$ cat config.mk
export PLATFORM = ihp-sg13g2
export DESIGN_NAME = dmem_arbiter
export DESIGN_NICKNAME = d
export VERILOG_FILES = /design/src/rtl/dmem_arbiter_pkg.sv /design/src/rtl/dmem_arbiter_rr_arb2.sv /design/src/rtl/dmem_arbiter.sv
export SDC_FILE = /design/constraint.sdc
export NUM_CORES = 1
export LEC_CHECK = 0
export BUFFER_PORTS_ARGS = -buffer_cell sg13g2_buf_2
export CORE_MARGIN = 18
export CORE_UTILIZATION = 37
export CTS_CLUSTER_DIAMETER = 100
export DETAILED_ROUTE_END_ITERATION = 8
export PLACE_DENSITY = 0.95
export SLEW_MARGIN = 10
export SYNTH_ARGS = -nofsm -noshare
export SYNTH_HDL_FRONTEND = slang
export SYNTH_SLANG_ARGS = --single-unit
$ cat constraint.sdc
create_clock -name sysclk_i -period 3.1 [get_ports sysclk_i]
set_clock_uncertainty 0.2 [all_clocks]
set_input_delay 0.31 -clock sysclk_i [delete_from_list [all_inputs] [get_ports sysclk_i]]
set_output_delay 0.31 -clock sysclk_i [all_outputs]
set_load 0.01 [all_outputs]
$ cat src/rtl/dmem_arbiter_pkg.sv
// rtl/dmem_arbiter_pkg.sv - shared port ids, default widths and helpers for the DMEM arbiter
package dmem_arbiter_pkg;

    localparam int DMEM_ADDR_WIDTH_DEF = 12;
    localparam int DMEM_DATA_WIDTH_DEF = 32;
    localparam int LOCK_MAX_DEF        = 16;

    typedef enum logic {
        PORT_CPU = 1'b0,
        PORT_DBG = 1'b1
    } port_e;

    function automatic port_e onehot_to_port(input logic [1:0] oh);
        return oh[1] ? PORT_DBG : PORT_CPU;
    endfunction

endpackage

$ cat src/rtl/dmem_arbiter_rr_arb2.sv
// rtl/dmem_arbiter_rr_arb2.sv - combinational 2-way round-robin pick
module rr_arb2
    import dmem_arbiter_pkg::*;
(
    input  logic [1:0] eligible_i,
    input  port_e      last_winner_i,
    output logic [1:0] winner_o
);

    always_comb begin
        winner_o = 2'b00;
        unique case (eligible_i)
            2'b01:   winner_o = 2'b01;
            2'b10:   winner_o = 2'b10;
            // On a tie the port that did not win last time goes first
            2'b11:   winner_o = (last_winner_i == PORT_CPU) ? 2'b10 : 2'b01;
            default: winner_o = 2'b00;
        endcase
    end

endmodule

$ cat src/rtl/dmem_arbiter.sv
// rtl/dmem_arbiter.sv - round-robin DMEM sharing between CPU and debug port with timed lock
module dmem_arbiter
    import dmem_arbiter_pkg::*;
#(
    parameter int DMEM_ADDR_WIDTH = DMEM_ADDR_WIDTH_DEF,
    parameter int DMEM_DATA_WIDTH = DMEM_DATA_WIDTH_DEF,
    parameter int LOCK_MAX        = LOCK_MAX_DEF
) (
    input  logic                         sysclk_i,
    input  logic                         rst_ni,
    input  logic                         req0_i,
    input  logic                         req1_i,
    input  logic                         we0_i,
    input  logic                         we1_i,
    input  logic                         lock0_i,
    input  logic                         lock1_i,
    input  logic [DMEM_ADDR_WIDTH-1:0]   addr0_i,
    input  logic [DMEM_ADDR_WIDTH-1:0]   addr1_i,
    input  logic [DMEM_DATA_WIDTH-1:0]   wdata0_i,
    input  logic [DMEM_DATA_WIDTH-1:0]   wdata1_i,
    input  logic [DMEM_DATA_WIDTH/8-1:0] wstrb0_i,
    input  logic [DMEM_DATA_WIDTH/8-1:0] wstrb1_i,
    output logic                         gnt0_o,
    output logic                         gnt1_o,
    output logic                         rvalid0_o,
    output logic                         rvalid1_o,
    output logic [DMEM_DATA_WIDTH-1:0]   rdata0_o,
    output logic [DMEM_DATA_WIDTH-1:0]   rdata1_o,
    output logic                         lock_err0_o,
    output logic                         lock_err1_o,
    output logic                         mem_en_o,
    output logic                         mem_we_o,
    output logic [DMEM_ADDR_WIDTH-1:0]   mem_addr_o,
    output logic [DMEM_DATA_WIDTH-1:0]   mem_wdata_o,
    output logic [DMEM_DATA_WIDTH/8-1:0] mem_wstrb_o,
    input  logic [DMEM_DATA_WIDTH-1:0]   mem_rdata_i
);

    localparam int CW = (LOCK_MAX > 2) ? $clog2(LOCK_MAX) : 1;
    // The timeout cycle is the last held cycle, i.e. the one whose increment would reach LOCK_MAX-1
    localparam logic [CW-1:0] TO_CNT = CW'(LOCK_MAX - 2);

    port_e          last_winner_q, last_winner_d;
    port_e          lock_owner_q, lock_owner_d;
    logic           lock_valid_q, lock_valid_d;
    logic [CW-1:0]  lock_cnt_q, lock_cnt_d;
    logic           rd_valid_q, rd_valid_d;
    port_e          rd_owner_q, rd_owner_d;

    logic [1:0] req;
    logic [1:0] owner_mask;
    logic [1:0] eligible;
    logic [1:0] winner;
    logic [1:0] gnt;
    logic       any_gnt;
    port_e      win_port;
    logic       win_we;
    logic       win_lock;
    logic       timeout;
    logic       release_c;
    logic       lock_err;

    assign req        = {req1_i, req0_i};
    assign owner_mask = (lock_owner_q == PORT_DBG) ? 2'b10 : 2'b01;
    assign eligible   = lock_valid_q ? (req & owner_mask) : req;

    rr_arb2 u_rr_arb2 (
        .eligible_i    (eligible),
        .last_winner_i (last_winner_q),
        .winner_o      (winner)
    );

    // No access may reach the RAM while reset is held
    assign gnt      = winner & {2{rst_ni}};
    assign any_gnt  = |gnt;
    assign win_port = onehot_to_port(gnt);
    assign win_we   = (win_port == PORT_DBG) ? we1_i : we0_i;
    assign win_lock = (win_port == PORT_DBG) ? lock1_i : lock0_i;

    assign gnt0_o = gnt[0];
    assign gnt1_o = gnt[1];

    always_comb begin
        mem_en_o    = 1'b0;
        mem_we_o    = 1'b0;
        mem_addr_o  = '0;
        mem_wdata_o = '0;
        mem_wstrb_o = '0;
        if (any_gnt) begin
            mem_en_o = 1'b1;
            mem_we_o = win_we;
            if (win_port == PORT_DBG) begin
                mem_addr_o  = addr1_i;
                mem_wdata_o = wdata1_i;
                mem_wstrb_o = wstrb1_i;
            end else begin
                mem_addr_o  = addr0_i;
                mem_wdata_o = wdata0_i;
                mem_wstrb_o = wstrb0_i;
            end
        end
    end

    // While locked only the owner can be granted, so any grant is an owner access
    assign timeout   = lock_valid_q && (lock_cnt_q == TO_CNT);
    assign release_c = lock_valid_q && any_gnt && !win_lock;
    assign lock_err  = timeout && !release_c;

    assign lock_err0_o = lock_err && (lock_owner_q == PORT_CPU);
    assign lock_err1_o = lock_err && (lock_owner_q == PORT_DBG);

    always_comb begin
        lock_valid_d = lock_valid_q;
        lock_owner_d = lock_owner_q;
        lock_cnt_d   = lock_cnt_q;
        if (!lock_valid_q) begin
            if (any_gnt && win_lock) begin
                lock_valid_d = 1'b1;
                lock_owner_d = win_port;
                lock_cnt_d   = '0;
            end
        end else if (release_c || timeout) begin
            lock_valid_d = 1'b0;
            lock_cnt_d   = '0;
        end else if (any_gnt && win_lock) begin
            lock_cnt_d = '0;
        end else begin
            lock_cnt_d = lock_cnt_q + 1'b1;
        end
    end

    assign last_winner_d = any_gnt ? win_port : last_winner_q;
    assign rd_valid_d    = any_gnt && !win_we;
    assign rd_owner_d    = win_port;

    always_ff @(posedge sysclk_i or negedge rst_ni) begin
        if (!rst_ni) begin
            last_winner_q <= PORT_DBG;
            lock_owner_q  <= PORT_CPU;
            lock_valid_q  <= 1'b0;
            lock_cnt_q    <= '0;
            rd_valid_q    <= 1'b0;
            rd_owner_q    <= PORT_CPU;
        end else begin
            last_winner_q <= last_winner_d;
            lock_owner_q  <= lock_owner_d;
            lock_valid_q  <= lock_valid_d;
            lock_cnt_q    <= lock_cnt_d;
            rd_valid_q    <= rd_valid_d;
            rd_owner_q    <= rd_owner_d;
        end
    end

    assign rvalid0_o = rd_valid_q && (rd_owner_q == PORT_CPU);
    assign rvalid1_o = rd_valid_q && (rd_owner_q == PORT_DBG);
    assign rdata0_o  = rvalid0_o ? mem_rdata_i : '0;
    assign rdata1_o  = rvalid1_o ? mem_rdata_i : '0;

endmodule
$ cat ihp-sg13g2_excerpts/config.mk
# Excerpt of ihp-sg13g2/config.mk
# A value set with ?= is a default, which the design's own settings replace.
export DONT_USE_CELLS += \
sg13g2_lgcp_1 \
sg13g2_sighold \
sg13g2_slgcp_1 \
sg13g2_dfrbp_2
export IO_PLACER_V ?= Metal2
export IO_PLACER_H ?= Metal3
export CORE_MARGIN ?= 17.5
export PLACE_DENSITY ?= 0.65
export MIN_ROUTING_LAYER    ?= Metal2
export MAX_ROUTING_LAYER    ?= Metal5
$ cat ihp-sg13g2_excerpts/tech.lef
# Excerpt of ihp-sg13g2/lef/sg13g2_tech.lef
LAYER Metal1
  TYPE ROUTING ;
  DIRECTION HORIZONTAL ;
  PITCH 0.42 ;
  WIDTH 0.16 ;
END Metal1
LAYER Metal2
  TYPE ROUTING ;
  DIRECTION VERTICAL ;
  PITCH 0.48 ;
  WIDTH 0.20 ;
END Metal2
LAYER Metal3
  TYPE ROUTING ;
  DIRECTION HORIZONTAL ;
  PITCH 0.42 ;
  WIDTH 0.20 ;
END Metal3
LAYER Metal4
  TYPE ROUTING ;
  DIRECTION VERTICAL ;
  PITCH 0.48 ;
  WIDTH 0.20 ;
END Metal4
LAYER Metal5
  TYPE ROUTING ;
  DIRECTION HORIZONTAL ;
  PITCH 0.42 ;
  WIDTH 0.20 ;
END Metal5
# Excerpt of ihp-sg13g2/lef/sg13g2_stdcell.lef
SITE CoreSite
  CLASS CORE ;
  SIZE 0.48 BY 3.78 ;
END CoreSite
$ cat ihp-sg13g2_excerpts/setRC.tcl
# Excerpt of ihp-sg13g2/setRC.tcl
# Resistance in kohm and capacitance in pF, per um of wire. Final timing uses extracted values instead.
set_layer_rc -layer Metal2 -resistance 2.53519E-03 -capacitance 1.69121E-04
set_layer_rc -layer Metal3 -resistance 1.54329E-03 -capacitance 1.82832E-04
set_layer_rc -layer Metal4 -resistance 6.31424E-04 -capacitance 1.66454E-04
set_layer_rc -layer Metal5 -resistance 6.84051E-04 -capacitance 8.57431E-05
set_wire_rc -signal -resistance 2.07259E-03 -capacitance 1.73072E-04
set_wire_rc -clock -resistance 2.48603E-03 -capacitance 1.44812E-04
$ cat ihp-sg13g2_excerpts/cells.lib
/* Parts of the Liberty data used for synthesis and timing (excerpt, values as in the source).
   Cells: for some kinds of gate, the type with the most instances after synthesis of run 1. Some
   cells of the worst setup path after synthesis of run 1 are included. Delay tables are given for
   some arcs of that path, cut to the rows and columns near its slews and loads. Where several
   tables fit an arc's edges, the slowest sets its delay; tables that set no delay on this path are
   left out. Further tables are examples, with their first few index points only. Everything else is
   left out. */
/* ihp-sg13g2/lib/sg13g2_stdcell_typ_1p20V_25C.lib */
library (sg13g2_stdcell_typ_1p20V_25C) {
  delay_model : table_lookup;
  capacitive_load_unit (1,pf);
  leakage_power_unit : "1pW";
  time_unit : "1ns";
  voltage_unit : "1V";
  nom_temperature : 25;
  nom_voltage : 1.2;
  operating_conditions (sg13g2_stdcell_typ_1p20V_25C) {
    process : 1;
    temperature : 25;
    voltage : 1.2;
  }
  power_lut_template (POWER_7x7ds1) {
    variable_1 : input_transition_time;
    variable_2 : total_output_net_capacitance;
  }
  lu_table_template (TIMING_DELAY_7x7ds1) {
    variable_1 : input_net_transition;
    variable_2 : total_output_net_capacitance;
  }
  cell (sg13g2_a21oi_1) {
    area : 9.072;
    cell_leakage_power : 114.477;
    pin (Y) {
      direction : "output";
      function : "!((A1*A2)+B1)";
    }
    pin (A1) {
      direction : "input";
      capacitance : 0.00301392;
      rise_capacitance : 0.00298592;
      fall_capacitance : 0.00304192;
    }
    pin (A2) {
      direction : "input";
      capacitance : 0.00304949;
      rise_capacitance : 0.00309582;
      fall_capacitance : 0.00300316;
    }
    pin (B1) {
      direction : "input";
      capacitance : 0.00287829;
      rise_capacitance : 0.0029488;
      fall_capacitance : 0.00280779;
    }
  }
  cell (sg13g2_and2_1) {
    area : 9.072;
    cell_leakage_power : 137.61;
    pin (X) {
      direction : "output";
      function : "(A*B)";
      internal_power () {
        related_pin : "B";
        rise_power (POWER_7x7ds1) {
          index_1 ("0.0186, 0.0966");
          index_2 ("0.001, 0.0234, 0.039");
          values ( \
            "0.00794628, 0.00835555, 0.00835794", \
            "0.00769558, 0.00806195, 0.00815991" \
          );
        }
      }
    }
    pin (A) {
      direction : "input";
      capacitance : 0.00254256;
      rise_capacitance : 0.00254437;
      fall_capacitance : 0.00254074;
    }
    pin (B) {
      direction : "input";
      capacitance : 0.00253612;
      rise_capacitance : 0.0025895;
      fall_capacitance : 0.00248274;
    }
  }
  cell (sg13g2_buf_1) {
    area : 7.2576;
    cell_leakage_power : 110.317;
    pin (X) {
      direction : "output";
      function : "A";
    }
    pin (A) {
      direction : "input";
      capacitance : 0.00226339;
      rise_capacitance : 0.00229273;
      fall_capacitance : 0.00223405;
    }
  }
  cell (sg13g2_dfrbpq_1) {
    area : 48.9888;
    cell_leakage_power : 510.516;
    pin (Q) {
      direction : "output";
      function : "IQ";
    }
    pin (CLK) {
      direction : "input";
      capacitance : 0.00276968;
      rise_capacitance : 0.00296935;
      fall_capacitance : 0.00253673;
    }
    pin (D) {
      direction : "input";
      capacitance : 0.00141962;
      rise_capacitance : 0.00140953;
      fall_capacitance : 0.00142972;
    }
    pin (RESET_B) {
      direction : "input";
      capacitance : 0.00508666;
      rise_capacitance : 0.00509659;
      fall_capacitance : 0.00507838;
    }
    ff (IQ,IQN) {
      clear : "RESET_B'";
      clocked_on : "CLK";
      next_state : "D";
    }
  }
  cell (sg13g2_inv_4) {
    area : 10.8864;
    pin (Y) {
      direction : "output";
      function : "!(A)";
      timing () {
        related_pin : "A";
        timing_sense : negative_unate;
        timing_type : combinational;
        cell_rise (TIMING_DELAY_7x7ds1) {
          index_1 ("0.0186, 0.0966, 0.174");
          index_2 ("0.001, 0.0936, 0.156");
          values ( \
            "0.01671, 0.0844096, 0.127816", \
            "0.031066, 0.126824, 0.17191", \
            "0.0379709, 0.16034, 0.210845" \
          );
        }
      }
    }
    pin (A) {
      direction : "input";
      capacitance : 0.0112211;
      rise_capacitance : 0.0114223;
      fall_capacitance : 0.0110198;
    }
  }
  cell (sg13g2_mux2_2) {
    area : 19.9584;
    pin (X) {
      direction : "output";
      function : "(!S*A0)+(S*A1)";
      timing () {
        related_pin : "S";
        timing_sense : negative_unate;
        timing_type : combinational;
        when : "(A0 * !A1)";
        cell_fall (TIMING_DELAY_7x7ds1) {
          index_1 ("0.0186, 0.0966, 0.174");
          index_2 ("0.001, 0.0468");
          values ( \
            "0.15996, 0.238554", \
            "0.193317, 0.272163", \
            "0.214624, 0.293276" \
          );
        }
      }
    }
    pin (A0) {
      direction : "input";
      capacitance : 0.00277208;
      rise_capacitance : 0.00281155;
      fall_capacitance : 0.0027326;
    }
    pin (A1) {
      direction : "input";
      capacitance : 0.00287527;
      rise_capacitance : 0.00291488;
      fall_capacitance : 0.00283566;
    }
    pin (S) {
      direction : "input";
      capacitance : 0.00504218;
      rise_capacitance : 0.0050886;
      fall_capacitance : 0.00499575;
    }
  }
  cell (sg13g2_nand2_1) {
    area : 7.2576;
    cell_leakage_power : 81.2456;
    pin (Y) {
      direction : "output";
      function : "!(A*B)";
      internal_power () {
        related_pin : "B";
        rise_power (POWER_7x7ds1) {
          index_1 ("0.0186, 0.0966");
          index_2 ("0.001, 0.0234, 0.039");
          values ( \
            "0.00191815, 0.00206323, 0.00203896", \
            "0.00176814, 0.00192937, 0.00193448" \
          );
        }
      }
    }
    pin (A) {
      direction : "input";
      capacitance : 0.00288593;
      rise_capacitance : 0.00292764;
      fall_capacitance : 0.00284422;
    }
    pin (B) {
      direction : "input";
      capacitance : 0.00297812;
      rise_capacitance : 0.00309603;
      fall_capacitance : 0.0028602;
    }
  }
  cell (sg13g2_nand4_1) {
    area : 10.8864;
    pin (Y) {
      direction : "output";
      function : "!(A*B*C*D)";
      timing () {
        related_pin : "D";
        timing_sense : negative_unate;
        timing_type : combinational;
        cell_fall (TIMING_DELAY_7x7ds1) {
          index_1 ("0.0186, 0.0966");
          index_2 ("0.001, 0.0234, 0.039");
          values ( \
            "0.0829563, 0.26089, 0.383439", \
            "0.108794, 0.289985, 0.412895" \
          );
        }
      }
    }
    pin (A) {
      direction : "input";
      capacitance : 0.00287103;
      rise_capacitance : 0.00290247;
      fall_capacitance : 0.00283958;
    }
    pin (B) {
      direction : "input";
      capacitance : 0.00301034;
      rise_capacitance : 0.00310698;
      fall_capacitance : 0.00291369;
    }
    pin (C) {
      direction : "input";
      capacitance : 0.00302907;
      rise_capacitance : 0.00313842;
      fall_capacitance : 0.00291972;
    }
    pin (D) {
      direction : "input";
      capacitance : 0.00299934;
      rise_capacitance : 0.00312127;
      fall_capacitance : 0.00287742;
    }
  }
  cell (sg13g2_nor2_1) {
    area : 7.2576;
    pin (Y) {
      direction : "output";
      function : "!(A+B)";
      timing () {
        related_pin : "B";
        timing_sense : negative_unate;
        timing_type : combinational;
        cell_rise (TIMING_DELAY_7x7ds1) {
          index_1 ("0.0186, 0.0966");
          index_2 ("0.001, 0.0234");
          values ( \
            "0.0354437, 0.167884", \
            "0.0583183, 0.203188" \
          );
        }
      }
    }
    pin (A) {
      direction : "input";
      capacitance : 0.00304068;
      rise_capacitance : 0.00301218;
      fall_capacitance : 0.00306918;
    }
    pin (B) {
      direction : "input";
      capacitance : 0.00291906;
      rise_capacitance : 0.00299277;
      fall_capacitance : 0.00284534;
    }
  }
}
# Yosys cells after proc, flatten, opt, wreduce, memory -nomap -nowiden
# Index checks and enable logic that the tools add are counted.
# totals
ff_bits	9
latchBits	0
ramBits	0
romBits	0
input_bits	136
out_inout_bits	120
word_cells	57
mem_count	0
# op_classes
add_sub_neg	1
n_mul	0
div	0
order_cmp	0
eq_ne	4
shifts	0
mux	24
n_bitwise	5
reduce_logical	17
# ops
operator	count
2-to-1 mux 32 bit	4
2-to-1 mux 12 bit	2
2-to-1 mux 4 bit	6
logical AND 1 bit	10
2-to-1 mux 1 bit	8
2-to-1 mux 2 bit	3
one-hot mux 2 bit (3 select lines)	1
adder 4 x 1 -> 4 bit (second input constant)	1
bitwise AND 2 bit	2
equality test 2 bit (second input constant)	2
equality test 4 bit (second input constant)	1
logical NOT 1 bit	3
NOT 1 bit	3
equality test 2 x 1 -> 1 bit (second input constant)	1
AND reduction 2 bit	1
nonzero test 2 bit	1
OR reduction 2 bit	1
logical OR 1 bit	1

# Logic depth before layout (Yosys ltp)
# Gate-level depths: netlist of run 1.
# depth
word_depth	13
mapped_depth	10
depth_no_buf	7

# Cells and area by module
# From an unflattened synthesis of run 1, not the netlist that was laid out.
# hier_totals
hier_cells	248
hier_area_um2	2594.5
# modules_own_cells
mod	n_inst	cells_each	area_each_um2	seq_area_each_um2
dmem_arbiter	1	244	2561.9	440.9
rr_arb2	1	4	32.7	0.0

# Worst setup path before layout of run 1
# OpenSTA, ideal clock, no wires.
# synth_timing
path_kind	input port to output port
from	in req0_i
to	out lock_err0_o
arrival_time_ps	1002
required_ps	2590
path_slack_ps	1588
path_stages	7
n_path_buf	1
cell_sequence	nand2_1 -> nand4_1 -> buf_2 -> inv_4 -> mux2_2 -> a21o_1 -> nor2_1
# synth_between
elab_chain_len	12
elab_cells_between_ends	16
cone_classes	eq/ne: 3; mux: 4; bitwise: 2; reduce/logical: 7
# synth_lines
element	line_no	source
from (decl)	dmem_arbiter.sv:11	input logic req0_i,
bitwise AND 2 bit	dmem_arbiter.sv:65	assign eligible = lock_valid_q ? (req & owner_mask) : req;
2-to-1 mux 2 bit *	dmem_arbiter.sv:65	
equality test 2 bit / equality test 2 x 1 -> 1 bit (equally long branches)	dmem_arbiter_rr_arb2.sv:12	unique case (eligible_i)
one-hot mux 2 bit (3 select lines) *	dmem_arbiter_rr_arb2.sv:12	
bitwise AND 2 bit *	dmem_arbiter.sv:74	assign gnt = winner & {2{rst_ni}};
2-to-1 mux 1 bit	dmem_arbiter_pkg.sv:14	return oh[1] ? PORT_DBG : PORT_CPU;
2-to-1 mux 1 bit	dmem_arbiter.sv:78	assign win_lock = (win_port == PORT_DBG) ? lock1_i : lock0_i;
logical NOT 1 bit	dmem_arbiter.sv:106	assign release_c = lock_valid_q && any_gnt && !win_lock;
logical AND 1 bit *	dmem_arbiter.sv:106	
logical NOT 1 bit *	dmem_arbiter.sv:107	assign lock_err = timeout && !release_c;
logical AND 1 bit *	dmem_arbiter.sv:107	
logical AND 1 bit *	dmem_arbiter.sv:109	assign lock_err0_o = lock_err && (lock_owner_q == PORT_CPU);
to (decl)	dmem_arbiter.sv:29	output logic lock_err0_o,
# Every way passes the cells marked *; elsewhere a longest branch is shown, timed or not.

# Worst setup path after layout of run 1
# layout_timing
from	reg lock_owner_q
to	out mem_wdata_o[11]
# layout_between
elab_chain_len	9
elab_cells_between_ends	12
cone_classes	eq/ne: 3; mux: 6; bitwise: 2; reduce/logical: 1
# layout_lines
element	line_no	source
from (decl)	dmem_arbiter.sv:44	port_e lock_owner_q, lock_owner_d;
from (signal assigned)	dmem_arbiter.sv:146	lock_owner_q <= lock_owner_d;
2-to-1 mux 2 bit *	dmem_arbiter.sv:64	assign owner_mask = (lock_owner_q == PORT_DBG) ? 2'b10 : 2'b01;
bitwise AND 2 bit *	dmem_arbiter.sv:65	
2-to-1 mux 2 bit *	dmem_arbiter.sv:65	
equality test 2 bit / equality test 2 x 1 -> 1 bit (equally long branches)	dmem_arbiter_rr_arb2.sv:12	
one-hot mux 2 bit (3 select lines) *	dmem_arbiter_rr_arb2.sv:12	
bitwise AND 2 bit *	dmem_arbiter.sv:74	
2-to-1 mux 1 bit	dmem_arbiter_pkg.sv:14	
2-to-1 mux 32 bit	dmem_arbiter.sv:92	if (win_port == PORT_DBG) begin
2-to-1 mux 32 bit *	dmem_arbiter.sv:89	if (any_gnt) begin
to (decl)	dmem_arbiter.sv:34	output logic [DMEM_DATA_WIDTH-1:0] mem_wdata_o,
# Marked as above.

# Cells and area after synthesis of run 1, for the excerpt's cell types
# synth_cells_by_type
lib_cell	count	area_um2
nand2_1	102	740.3
and2_1	67	607.8
a21oi_1	51	462.7
buf_1	15	108.9
dfrbpq_1	9	440.9
nor2_1	8	58.1
nand4_1	3	32.7
mux2_2	1	20.0
inv_4	1	10.9
types not in the excerpt (14)	43	422.6
total	300	2904.7

# Worst setup path after synthesis of run 1, arc by arc
# OpenSTA, ideal clock, no wires.
# synth_path_start
path_kind	input port to output port
input_arrival_ns	0.3100
# synth_arcs
lib_cell	arc	edge_in_out	input_slew_ns	load_pF	cell_delay_ns	t_out_ns
nand2_1	A -> Y	fall -> rise	0.0000	0.0031	0.0233	0.3333
nand4_1	D -> Y	rise -> fall	0.0274	0.0026	0.0984	0.4317
buf_2	A -> X	fall -> fall	0.0696	0.0203	0.1110	0.5428
inv_4	A -> Y	fall -> rise	0.0449	0.0209	0.0382	0.5809
mux2_2	S -> X	rise -> fall	0.0333	0.0180	0.1954	0.7764
a21o_1	A2 -> X	fall -> fall	0.0590	0.0057	0.1303	0.9067
nor2_1	B -> Y	fall -> rise	0.0372	0.0100	0.0953	1.0020
# synth_path_end
arrival_time_ns	1.0020
required_ns	2.5900
path_slack_ns	1.5880

==> metrics.md, run 1 <==
| Metric | Value |
|---|---|
| Outcome | finished clean |
| Unique cell type count in the Yosys netlist | 23 |
| Register cell area after layout | 440.9 um2 |
| Crit-path max FO | 8 |
| Antenna violations before repair | 0 |
| CTS-repair resized insts | 0 |
| Yosys warning count | 1 |
| First-iteration detailed-routing DRC count | 233 |
| Combined global-route utilization of all metal layers | 11.71% |
| # DRC | 0 |
| Mapped Cells | 300 |
| Pin count of the biggest net entering global routing | 9 |
| Worst setup EP type | output pin |
| Antenna-violating nets left | 0 |
| Number of buffers on the longest clock path | 2 |
| Horizontal extent of the die | 124.6 um |
| Num CTS Buffers | 3 |
| Post-layout util | 68.45% |
| Data required time at the worst endpoint | 2.59 ns |
| Routed WL per cell | 25.15 um |
| Count of hold-fix buffers inserted at cts | 0 |
| Clock input transition at the sequential cells of the worst setup and hold paths | 0.04 ns |
| Relative area change from synthesis to final layout | 80.95% |
| Fraction of final layout cells sized beyond drive strength 1 | 46.10% |
| Fraction of post-synthesis cell area in the top cell type by area | 25.49% |
| Io pins | 256 |
| Max-slew violations | 0 |
| Ant diodes | 0 |
| Die height | 124.6 um |
| Average cell area after synthesis | 9.683 um2 |
| Number of fillers in the final layout | 448 |
| H-tree levels | 1 |
| Sequential fraction of the synthesis area | 15.18% |
| Crit path launch type | flip-flop |
| Final setup viols | 0 |
| Core area | 7679 um2 |
| Critical path data arrival time | 1.76 ns |
| GRT Residual Overflow | 0 |
| Remaining max-slew budget at the tightest pin | 83.76% |
| Initial Util | 37.83% |
| Worst ir drop on vdd | 0.003291 V |
| Main area contributors after synthesis | sg13g2_nand2_1, sg13g2_and2_1, sg13g2_a21oi_1 |
| Post-Route WL | 14180 um |
| Tap cell count | 0 |
| Final critical-path required period | 2.267 ns |
| Detail Placement HPWL | 12910 um |
| Root Buffer Master | sg13g2_buf_4 |
| Ratio of total power to cell area | 150.2 nW/um2 |
| Category of the most critical setup path | reg -> out |
| Post-route fraction of the period consumed by the critical path | 73.12% |
| Clk Latency, worst-skew pair | 0.16 ns |
| Die outline area | 15530 um2 |
| Detailed-router iteration count before antenna repair | 4 |
| Number of maximum-capacitance constraint violations | 0 |
| Per-cell via count in the routed design | 5.057 |
| NumNets Final | 701 |
| Worst Tran Pin Value | 0.4073 ns |
| Hold violation total from the final report | 0 |
| Max-fanout violation count | 0 |
| Footprint of the multi-input gates | 2172 um2 |
| Sum of negative setup slack | 0 ns |
| Nets in the synthesized netlist | 436 |
| Peak Freq | 0.4412 GHz |
| Unrepaired setup endpoints after global routing | no |
| Site Rows | 23 |
| Clock net sink count | 9 |
| Via count of the routed design | 2852 |
| Placer congestion estimate | 0.6295 |
| # port buffers | 255 |
| Hold/Removal Path Class | reg -> reg |
| Syn Std Cell Area | 2905 um2 |
| Flip-flop and latch count after synthesis | 9 |
| Cell leakage power | 185.4 nW |
| Clock tree from TritonCTS | built |
| Synth area leader | sg13g2_nand2_1 |
| Vias in the first global route | 2596 |
| Post-CTS setup buffer count | 0 |
| Wire length of the first global-routing pass | 20060 um |
-- per-layer routing --
metal   track usage, %  part of all wire [%]  vias to the layer above  wire length (um)
Metal1               -                     -                     1491                 -
Metal2           30.40                    52                     1267              7390
Metal3           18.00                    45                       94              6348
Metal4               0                   3.1                        0               445
Metal5               0                     0                        -                 0
-- path summary, 6_finish.rpt --
path | from | to | slack [ns] | depth (start not counted)
max | lock_owner_q$_DFFE_PN0P_ | mem_wdata_o[11] | 0.83 | 9
min | last_winner_q$_DFFE_PN1P_ | last_winner_q$_DFFE_PN1P_ | 0.13 | 1
max reg2reg | lock_owner_q$_DFFE_PN0P_ | lock_cnt_q[0]$_DFFE_PN0P_ | 1.39 | 7
min reg2reg | last_winner_q$_DFFE_PN1P_ | last_winner_q$_DFFE_PN1P_ | 0.13 | 1
max in group asynchronous | rst_ni | lock_cnt_q[3]$_DFFE_PN0P_ | 2.31 | 2
min in group asynchronous | rst_ni | lock_cnt_q[2]$_DFFE_PN0P_ | 0.16 | 1
-- power breakdown --
group | switching, mW | total [mW] | internal, mW
Combinational | 0.279 | 0.492 | 0.214
Sequential | 0.0225 | 0.237 | 0.214
Clock | 0.0236 | 0.0600 | 0.0363
-- final cells by class --
cell class,instances,share of cell area [%]
repair buffers,287,48.43
multi-input cells,256,41.32
flip-flops and latches,9,8.388
inverters,8,0.9320
clock buffers,3,0.8284
clock inverters,1,0.1036
-- flip-flops by register name, summed over array words and instances, names as in the netlist --
signal,count
lock_valid_q,1
rd_valid_q,1
last_winner_q,1
lock_owner_q,1
lock_cnt_q,4
rd_owner_q,1
-- cell usage after synthesis, drive strengths merged --
| master | number |
|---|---|
| a21oi | 51 |
| buf | 27 |
| a22oi | 3 |
| inv | 8 |
| or2 | 1 |
| mux2 | 2 |
| a21o | 2 |
| nand3 | 5 |
| dfrbpq | 9 |
| nor2 | 8 |
| nand2 | 102 |
| nand2b | 1 |
| nor2b | 1 |
| and4 | 1 |
| or4 | 1 |
| nand4 | 3 |
| o21ai | 8 |
| and2 | 67 |
-- cells in the final DEF, fill, tap and decap left out --
cell / count
sg13g2_nand3_1: 5
sg13g2_inv_1: 8
sg13g2_a21o_1: 2
sg13g2_buf_1: 32
sg13g2_or2_1: 1
sg13g2_and2_1: 67
sg13g2_or4_1: 1
sg13g2_nor2b_1: 1
sg13g2_buf_4: 3
sg13g2_dfrbpq_1: 9
sg13g2_mux2_2: 1
sg13g2_nand4_1: 3
sg13g2_a22oi_1: 3
sg13g2_buf_2: 255
sg13g2_mux2_1: 1
sg13g2_and4_1: 1
sg13g2_o21ai_1: 8
sg13g2_nor2_1: 8
sg13g2_a21oi_1: 51
sg13g2_inv_4: 1
sg13g2_nand2b_1: 1
sg13g2_nand2_1: 102
-- through the flow --
stage / area [um2] / instances / worst slack [ns] / hold slack, ns / total power [mW]
5_1_grt: 5256 / 564 / 0.6748 / 0.1476 / 0.8450
3_3_place_gp: 5207 / 560 / 0.9642 / 0.1075 / 0.7073
6_report: 5256 / 564 / 0.8332 / 0.1335 / 0.7894
4_1_cts: 5256 / 564 / 0.8275 / 0.1277 / 0.7865
2_1_floorplan: 2905 / 300 / 1.588 / 0.08790 / 0.5117
3_5_place_dp: 5207 / 560 / 0.9098 / 0.1182 / 0.7264
-- cells by family (layout without fill, tap and decap cells) --
logic type / count (synthesis) / in the layout / synth area share, %
flops: 9 / 9 / 15.18
compound gates: 64 / 64 / 20.42
simple gates: 190 / 190 / 53.03
mux: 2 / 2 / 1.312
buf+inv: 35 / 299 / 10.06
-- critical path: stages, from the launching register on --
cell             delay [ns]
sg13g2_dfrbpq_1        0.22
sg13g2_nand2b_1        0.12
sg13g2_nand4_1         0.37
sg13g2_inv_4           0.10
sg13g2_buf_1           0.15
sg13g2_buf_1           0.18
sg13g2_buf_1           0.19
sg13g2_nand2_1         0.09
sg13g2_a21oi_1         0.08
sg13g2_buf_2           0.10
(Power assumes the default switching activity.)
==> run 2: changes to the inputs <==
Settings changed: ABC_AREA from default to 1, CORE_UTILIZATION 37 to 35, PLACE_DENSITY 0.95 to 0.89.
Clock period 3.1 ns to 2.35 ns, I/O delays scaled along.
==> run 2 against run 1 <==
  * Sequential cell count did not move
  * Non-clock buffer count grew 3
  * Synthesized cell count is 11% higher
  * Combinational power grew 38%
  * Final cell count grew 7.1%
  * Die area rose by 8.2%
  * Largest power group unchanged
  * Sequential power rose by 32%
==> metrics.md, run 2 <==
| Metric | Value |
|---|---|
| NumNets Final | 741 |
| Number of buffers on the longest clock path | 2 |
| Detail Placement HPWL | 12620 um |
| Largest reg by FF count | lock_cnt_q |
| Main area contributors after synthesis | sg13g2_nor2_1, sg13g2_inv_1, sg13g2_o21ai_1 |
| Peak Freq | 0.5102 GHz |
| Worst setup EP type | output pin |
| Antenna violations before repair | 0 |
| Hold violation total from the final report | 0 |
| Root Buffer Master | sg13g2_buf_4 |
| Num CTS Buffers | 3 |
| Category of the most critical setup path | reg -> out |
| Source of the critical timing path | lock_valid_q$_DFF_PN0_ |
| Max-slew violations | 0 |
| Unrepaired setup endpoints after global routing | no |
| Worst r2r src | lock_valid_q$_DFF_PN0_ |
| Post-layout util | 63.40% |
| Clock tree from TritonCTS | built |
| Routed WL per cell | 23.01 um |
| Critical path data arrival time | 1.53 ns |
| Worst ir drop on vdd | 0.002211 V |
| Initial Util | 36.32% |
| Fraction of post-synthesis cell area in the top cell type by area | 16.32% |
| Highest-count cells in the layout ignoring fill and taps | sg13g2_buf_2, sg13g2_inv_1, sg13g2_nor2_1, sg13g2_o21ai_1, sg13g2_a21oi_1 |
| Prevailing post-synth register cell | sg13g2_dfrbpq_1 |
| Crit path launch type | flip-flop |
| Final hold slack | 0.07687 ns |
| Final setup viols | 0 |
| Top layer reached by signal wires | Metal4 |
| Sum of negative setup slack | 0 ns |
| Clk Latency, worst-skew pair | 0.17 ns |
| Library cell contributing the largest single delay on the critical path | sg13g2_dfrbpq_1 |
| Mapped Cells | 333 |
| First-iteration detailed-routing DRC count | 214 |
| Ant diodes | 0 |
| Syn Std Cell Area | 3068 um2 |
| Die outline area | 16800 um2 |
| Relative area change from synthesis to final layout | 74.57% |
| Per-cell via count in the routed design | 4.828 |
| Outcome | finished clean |
| Synth area leader | sg13g2_nor2_1 |
| Horizontal extent of the die | 129.6 um |
| Core area | 8448 um2 |
| Yosys warning count | 1 |
| Average cell area after synthesis | 9.214 um2 |
| Buffering stage count on the worst path with inverters included | 5 |
| Nets in the synthesized netlist | 469 |
| Placer congestion estimate | 0.6506 |
| Ratio of total power to cell area | 201.6 nW/um2 |
| Post-Route WL | 13900 um |
| Combined global-route utilization of all metal layers | 10.63% |
| Routed length on Metal2 | 6206 um |
| Crit path max-delay family | buffers and inverters |
| Worst setup slack for register-to-register paths | 0.94 ns |
| Hold/Removal Path Class | in -> async |
| Detailed-router iteration count before antenna repair | 4 |
| Unique cell type count in the Yosys netlist | 23 |
| Wire length of the first global-routing pass | 19990 um |
| Pin count of the biggest net entering global routing | 9 |
| Antenna-violating nets left | 0 |
| Worst Tran Pin Value | 0.1753 ns |
| H-tree levels | 1 |
| Cell repeated most along the worst path | sg13g2_buf_1 |
| Post-CTS setup buffer count | 0 |
| Final critical-path required period | 1.960 ns |
| Crit-path max FO | 8 |
| Most frequent standard cell in the layout excluding fill and tap cells | sg13g2_buf_2 |
| Die height | 129.6 um |
| Clock net sink count | 9 |
| Amount of wire on Metal3 after detailed routing | 7295 um |
| CTS-repair resized insts | 0 |
| Via count of the routed design | 2916 |
| Number of maximum-capacitance constraint violations | 0 |
| # DRC | 0 |
| Count of hold-fix buffers inserted at cts | 0 |
| Metal4 routed WL | 397 um |
| Sequential fraction of the synthesis area | 14.37% |
| Post-route fraction of the period consumed by the critical path | 83.40% |
| Max-fanout violation count | 0 |
| # port buffers | 255 |
| GRT Residual Overflow | 0 |
| Clock input transition at the sequential cells of the worst setup and hold paths | 0.04 ns |
| Io pins | 256 |
| Site Rows | 24 |
| Vias in the first global route | 2786 |
| Flip-flop and latch count after synthesis | 9 |
| Tap cell count | 0 |
| Worst path cell trace | inv_8, nor2_2, nor3_2, nand2b_1, buf_1, buf_1, buf_1, o21ai_1, a21oi_1, buf_2 |
| Delay of the slowest cell on the worst path | 0.25 ns |
| Max reg flops | 4 |
| Remaining max-slew budget at the tightest pin | 93.01% |
| Leading cell type by number of instances after synthesis | sg13g2_inv_1 |
| Data required time at the worst endpoint | 1.91 ns |
| Leading post-synthesis cells by instance count | sg13g2_inv_1, sg13g2_nor2_1, sg13g2_o21ai_1 |
| Cell leakage power | 230.7 nW |
| Fraction of final layout cells sized beyond drive strength 1 | 44.04% |
run 2: per-stage QoR:
stage          power (mW)  cell area [um2]  setup WS, ns  std cells
6_report            1.080             5356        0.3900        604
5_1_grt             1.163             5356        0.2198        604
4_1_cts             1.077             5356        0.3904        604
3_5_place_dp       0.9891             5307        0.4231        600
3_3_place_gp       0.9682             5307        0.5001        600
2_1_floorplan      0.7170             3068         1.056        333
run 2: power by group:
group / internal, mW / switching, mW / total [mW]
combinational: 0.289 / 0.391 / 0.680
sequential: 0.277 / 0.0364 / 0.314
clock: 0.0481 / 0.0375 / 0.0858
run 2: path summary, 6_finish.rpt:
check,cells after the start,end
worst min register to register,1,last_winner_q$_DFFE_PN1P_
worst max-delay path,10,mem_addr_o[4]
min in group sysclk_i,1,last_winner_q$_DFFE_PN1P_
worst max register to register,10,lock_valid_q$_DFF_PN0_
worst min-delay path,1,lock_owner_q$_DFFE_PN0P_
max in group asynchronous,2,lock_cnt_q[1]$_DFFE_PN0P_
run 2: routing by layer:
metal / track usage [%] / vias to the layer above
Metal1: - / 1555
Metal3: 19.24 / 80
Metal5: 0 / -
Metal4: 0.3054 / 0
Metal2: 23.46 / 1281
run 2: cell families (layout without fill, tap and decap cells):
| kind of cell | count (synthesis) | in the layout | synth area share (%) |
|---|---|---|---|
| buffers and inverters | 113 | 384 | 27.26 |
| and+or+nand+nor | 112 | 112 | 28.80 |
| AOI/OAI and AO/OA | 98 | 98 | 29.10 |
| DFF | 9 | 9 | 14.37 |
| xor gates and xnor gates | 1 | 1 | 0.4731 |
run 2: final cells by class:
| class | instances | area (um2) |
|---|---|---|
| fillers | 496 | 3092 |
| repair buffers | 290 | 2567 |
| multi-input cells | 211 | 1791 |
| inverters | 90 | 508.0 |
| flip-flops and latches | 9 | 440.9 |
| clock buffers | 3 | 43.55 |
| clock inverters | 1 | 5.443 |
run 2: worst register-to-register path: cells and delay by family (launching register included):
family	cells	stage delay [ns]
AND/OR/NAND/NOR	7	0.55
flip-flops	1	0.25
buffers and inverters	3	0.29
==> run 3: changes to the inputs <==
Clock period 2.35 ns to 1.9 ns, I/O delays scaled along.
==> run 3 against run 2 <==
  * Non-clock buffer count rose by 1
  * First-iteration DRC count fell by 11%
  * Critical path depth fell by 1
  * Routed wire length fell by 1.2%
  * Largest power group unchanged
==> metrics.md, run 3 (same netlist as run 2, synthesis figures left out) <==
| Metric | Value |
|---|---|
| Worst reg2reg endpoint | lock_cnt_q[2]$_DFFE_PN0P_ |
| Pin count of the biggest net entering global routing | 9 |
| Vias in the first global route | 2796 |
| First-iteration detailed-routing DRC count | 191 |
| Antenna-violating nets left | 0 |
| Worst Tran Pin Value | 0.1850 ns |
| Initial Util | 36.32% |
| Die height | 129.6 um |
| Max reg flops | 4 |
| Ratio of total power to cell area | 247.9 nW/um2 |
| Max-fanout violation count | 0 |
| Tap cell count | 0 |
| H-tree levels | 1 |
| Root Buffer Master | sg13g2_buf_4 |
| Placer congestion estimate | 0.6467 |
| Largest reg by FF count | lock_cnt_q |
| Remaining max-slew budget at the tightest pin | 92.62% |
| # DRC | 0 |
| R2R cell count | 8 |
| Fraction of final layout cells sized beyond drive strength 1 | 44.13% |
| Worst slack at placement | 0.2080 ns |
| Outcome | finished clean |
| Post-CTS setup buffer count | 0 |
| Footprint of the multi-input gates | 1791 um2 |
| Most frequent standard cell in the layout excluding fill and tap cells | sg13g2_buf_2 |
| Wire length of the first global-routing pass | 20100 um |
| Number of buffers on the longest clock path | 2 |
| Horizontal extent of the die | 129.6 um |
| Clock input transition at the sequential cells of the worst setup and hold paths | 0.04 ns |
| Peak Freq | 0.5666 GHz |
| Category of the most critical setup path | reg -> out |
| Routed WL per cell | 22.71 um |
| # port buffers | 255 |
| Core area | 8448 um2 |
| Post-Route WL | 13740 um |
| Number of fillers in the final layout | 462 |
| Worst setup slack for register-to-register paths | 0.44 ns |
| Unrepaired setup endpoints after global routing | no |
| Per-cell via count in the routed design | 4.745 |
| Worst setup EP type | output pin |
| Register cell area after layout | 440.9 um2 |
| Cell leakage power | 236.8 nW |
| Post-route fraction of the period consumed by the critical path | 92.89% |
| Worst ir drop on vdd | 0.003221 V |
| Clock net sink count | 9 |
| Highest-count cells in the layout ignoring fill and taps | sg13g2_buf_2, sg13g2_inv_1, sg13g2_nor2_1, sg13g2_o21ai_1, sg13g2_a21oi_1 |
| Count of hold-fix buffers inserted at cts | 0 |
| Hold violation total from the final report | 0 |
| Sum of negative setup slack | 0 ns |
| Combined global-route utilization of all metal layers | 10.68% |
| Num CTS Buffers | 3 |
| Antenna violations before repair | 0 |
| Hold/Removal Path Class | in -> async |
| Detail Placement HPWL | 12510 um |
| Relative area change from synthesis to final layout | 74.87% |
| Clock tree from TritonCTS | built |
| GRT Residual Overflow | 0 |
| Data required time at the worst endpoint | 1.51 ns |
| Final setup viols | 0 |
| Instance area after placement | 5314 um2 |
| NumNets Final | 742 |
| Detailed-router iteration count before antenna repair | 5 |
| Number of maximum-capacitance constraint violations | 0 |
| Worst r2r src | lock_valid_q$_DFF_PN0_ |
| Die outline area | 16800 um2 |
| Max-slew violations | 0 |
| Clk Latency, worst-skew pair | 0.16 ns |
| Crit-path max FO | 8 |
| Crit path launch type | flip-flop |
| Io pins | 256 |
| Critical path data arrival time | 1.37 ns |
| PnR worst setup slack | 0.1350 ns |
| Final instance area | 5365 um2 |
| Final critical-path required period | 1.765 ns |
| Source of the critical timing path | lock_valid_q$_DFF_PN0_ |
| Ant diodes | 0 |
| Site Rows | 24 |
| Via count of the routed design | 2871 |
run 3: cell count changes in the layout (fill, tap and decap cells not counted), sizes merged:
cell  previous run  this run
buf            293       294
run 3: worst max path at each step:
stage / end / slack [ns] / cells past startpoint
after global placement: mem_addr_o[3] / 0.30 / 9
after detailed placement: mem_addr_o[7] / 0.21 / 9
after CTS: mem_addr_o[7] / 0.08 / 9
final: mem_addr_o[7] / 0.14 / 9
after global routing: lock_err0_o / 0.02 / 11
after floorplan: lock_err1_o / 0.65 / 9
run 3: worst max-delay path, stage by stage, from the launching register on:
cell and delay [ns]:
sg13g2_dfrbpq_1 0.25, sg13g2_inv_8 0.05, sg13g2_nor2_2 0.04, sg13g2_nor3_2 0.11, sg13g2_nand2b_1 0.18, sg13g2_buf_1 0.18
sg13g2_buf_2 0.16, sg13g2_o21ai_1 0.07, sg13g2_a21oi_1 0.08, sg13g2_buf_2 0.10
run 3: power by group:
part           internal [mW]  total [mW]  switching [mW]
combinational          0.361       0.843           0.482
clock                 0.0594       0.100          0.0408
sequential             0.343       0.387          0.0438
run 3: final cells by class:
cell class,count,area share (%)
Clock buffer,3,0.8116
Inverter,90,9.469
Multi-Input combinational cell,211,33.38
Sequential cell,9,8.218
Timing Repair Buffer,291,48.02
Clock inverter,1,0.1015
run 3: metrics by stage:
step	total power, mW	utilization, %	std cells	hold slack [ns]
global placement	1.199	62.91	601	0.1030
CTS	1.329	63.49	605	0.04231
finish	1.330	63.51	605	0.04451
detailed placement	1.225	62.91	601	0.1029
global route	1.435	63.51	605	0.05058
floorplan	0.8868	-	333	0.08701
run 3: timing repair:
action	4_1_cts	5_1_grt
resized for setup	0	1
endpoints found under the hold margin	0	0
setup endpoints to repair	0	6
run 3: metal layers:
| metal | wire length [um] | part of all wire [%] | vias up | GRT usage [%] |
|---|---|---|---|---|
| Metal3 | 7317 | 53 | 58 | 19.37 |
| Metal1 | - | - | 1564 | - |
| Metal2 | 6128 | 45 | 1249 | 23.54 |
| Metal4 | 293 | 2.1 | 0 | 0.2499 |
| Metal5 | 0 | 0 | - | 0 |
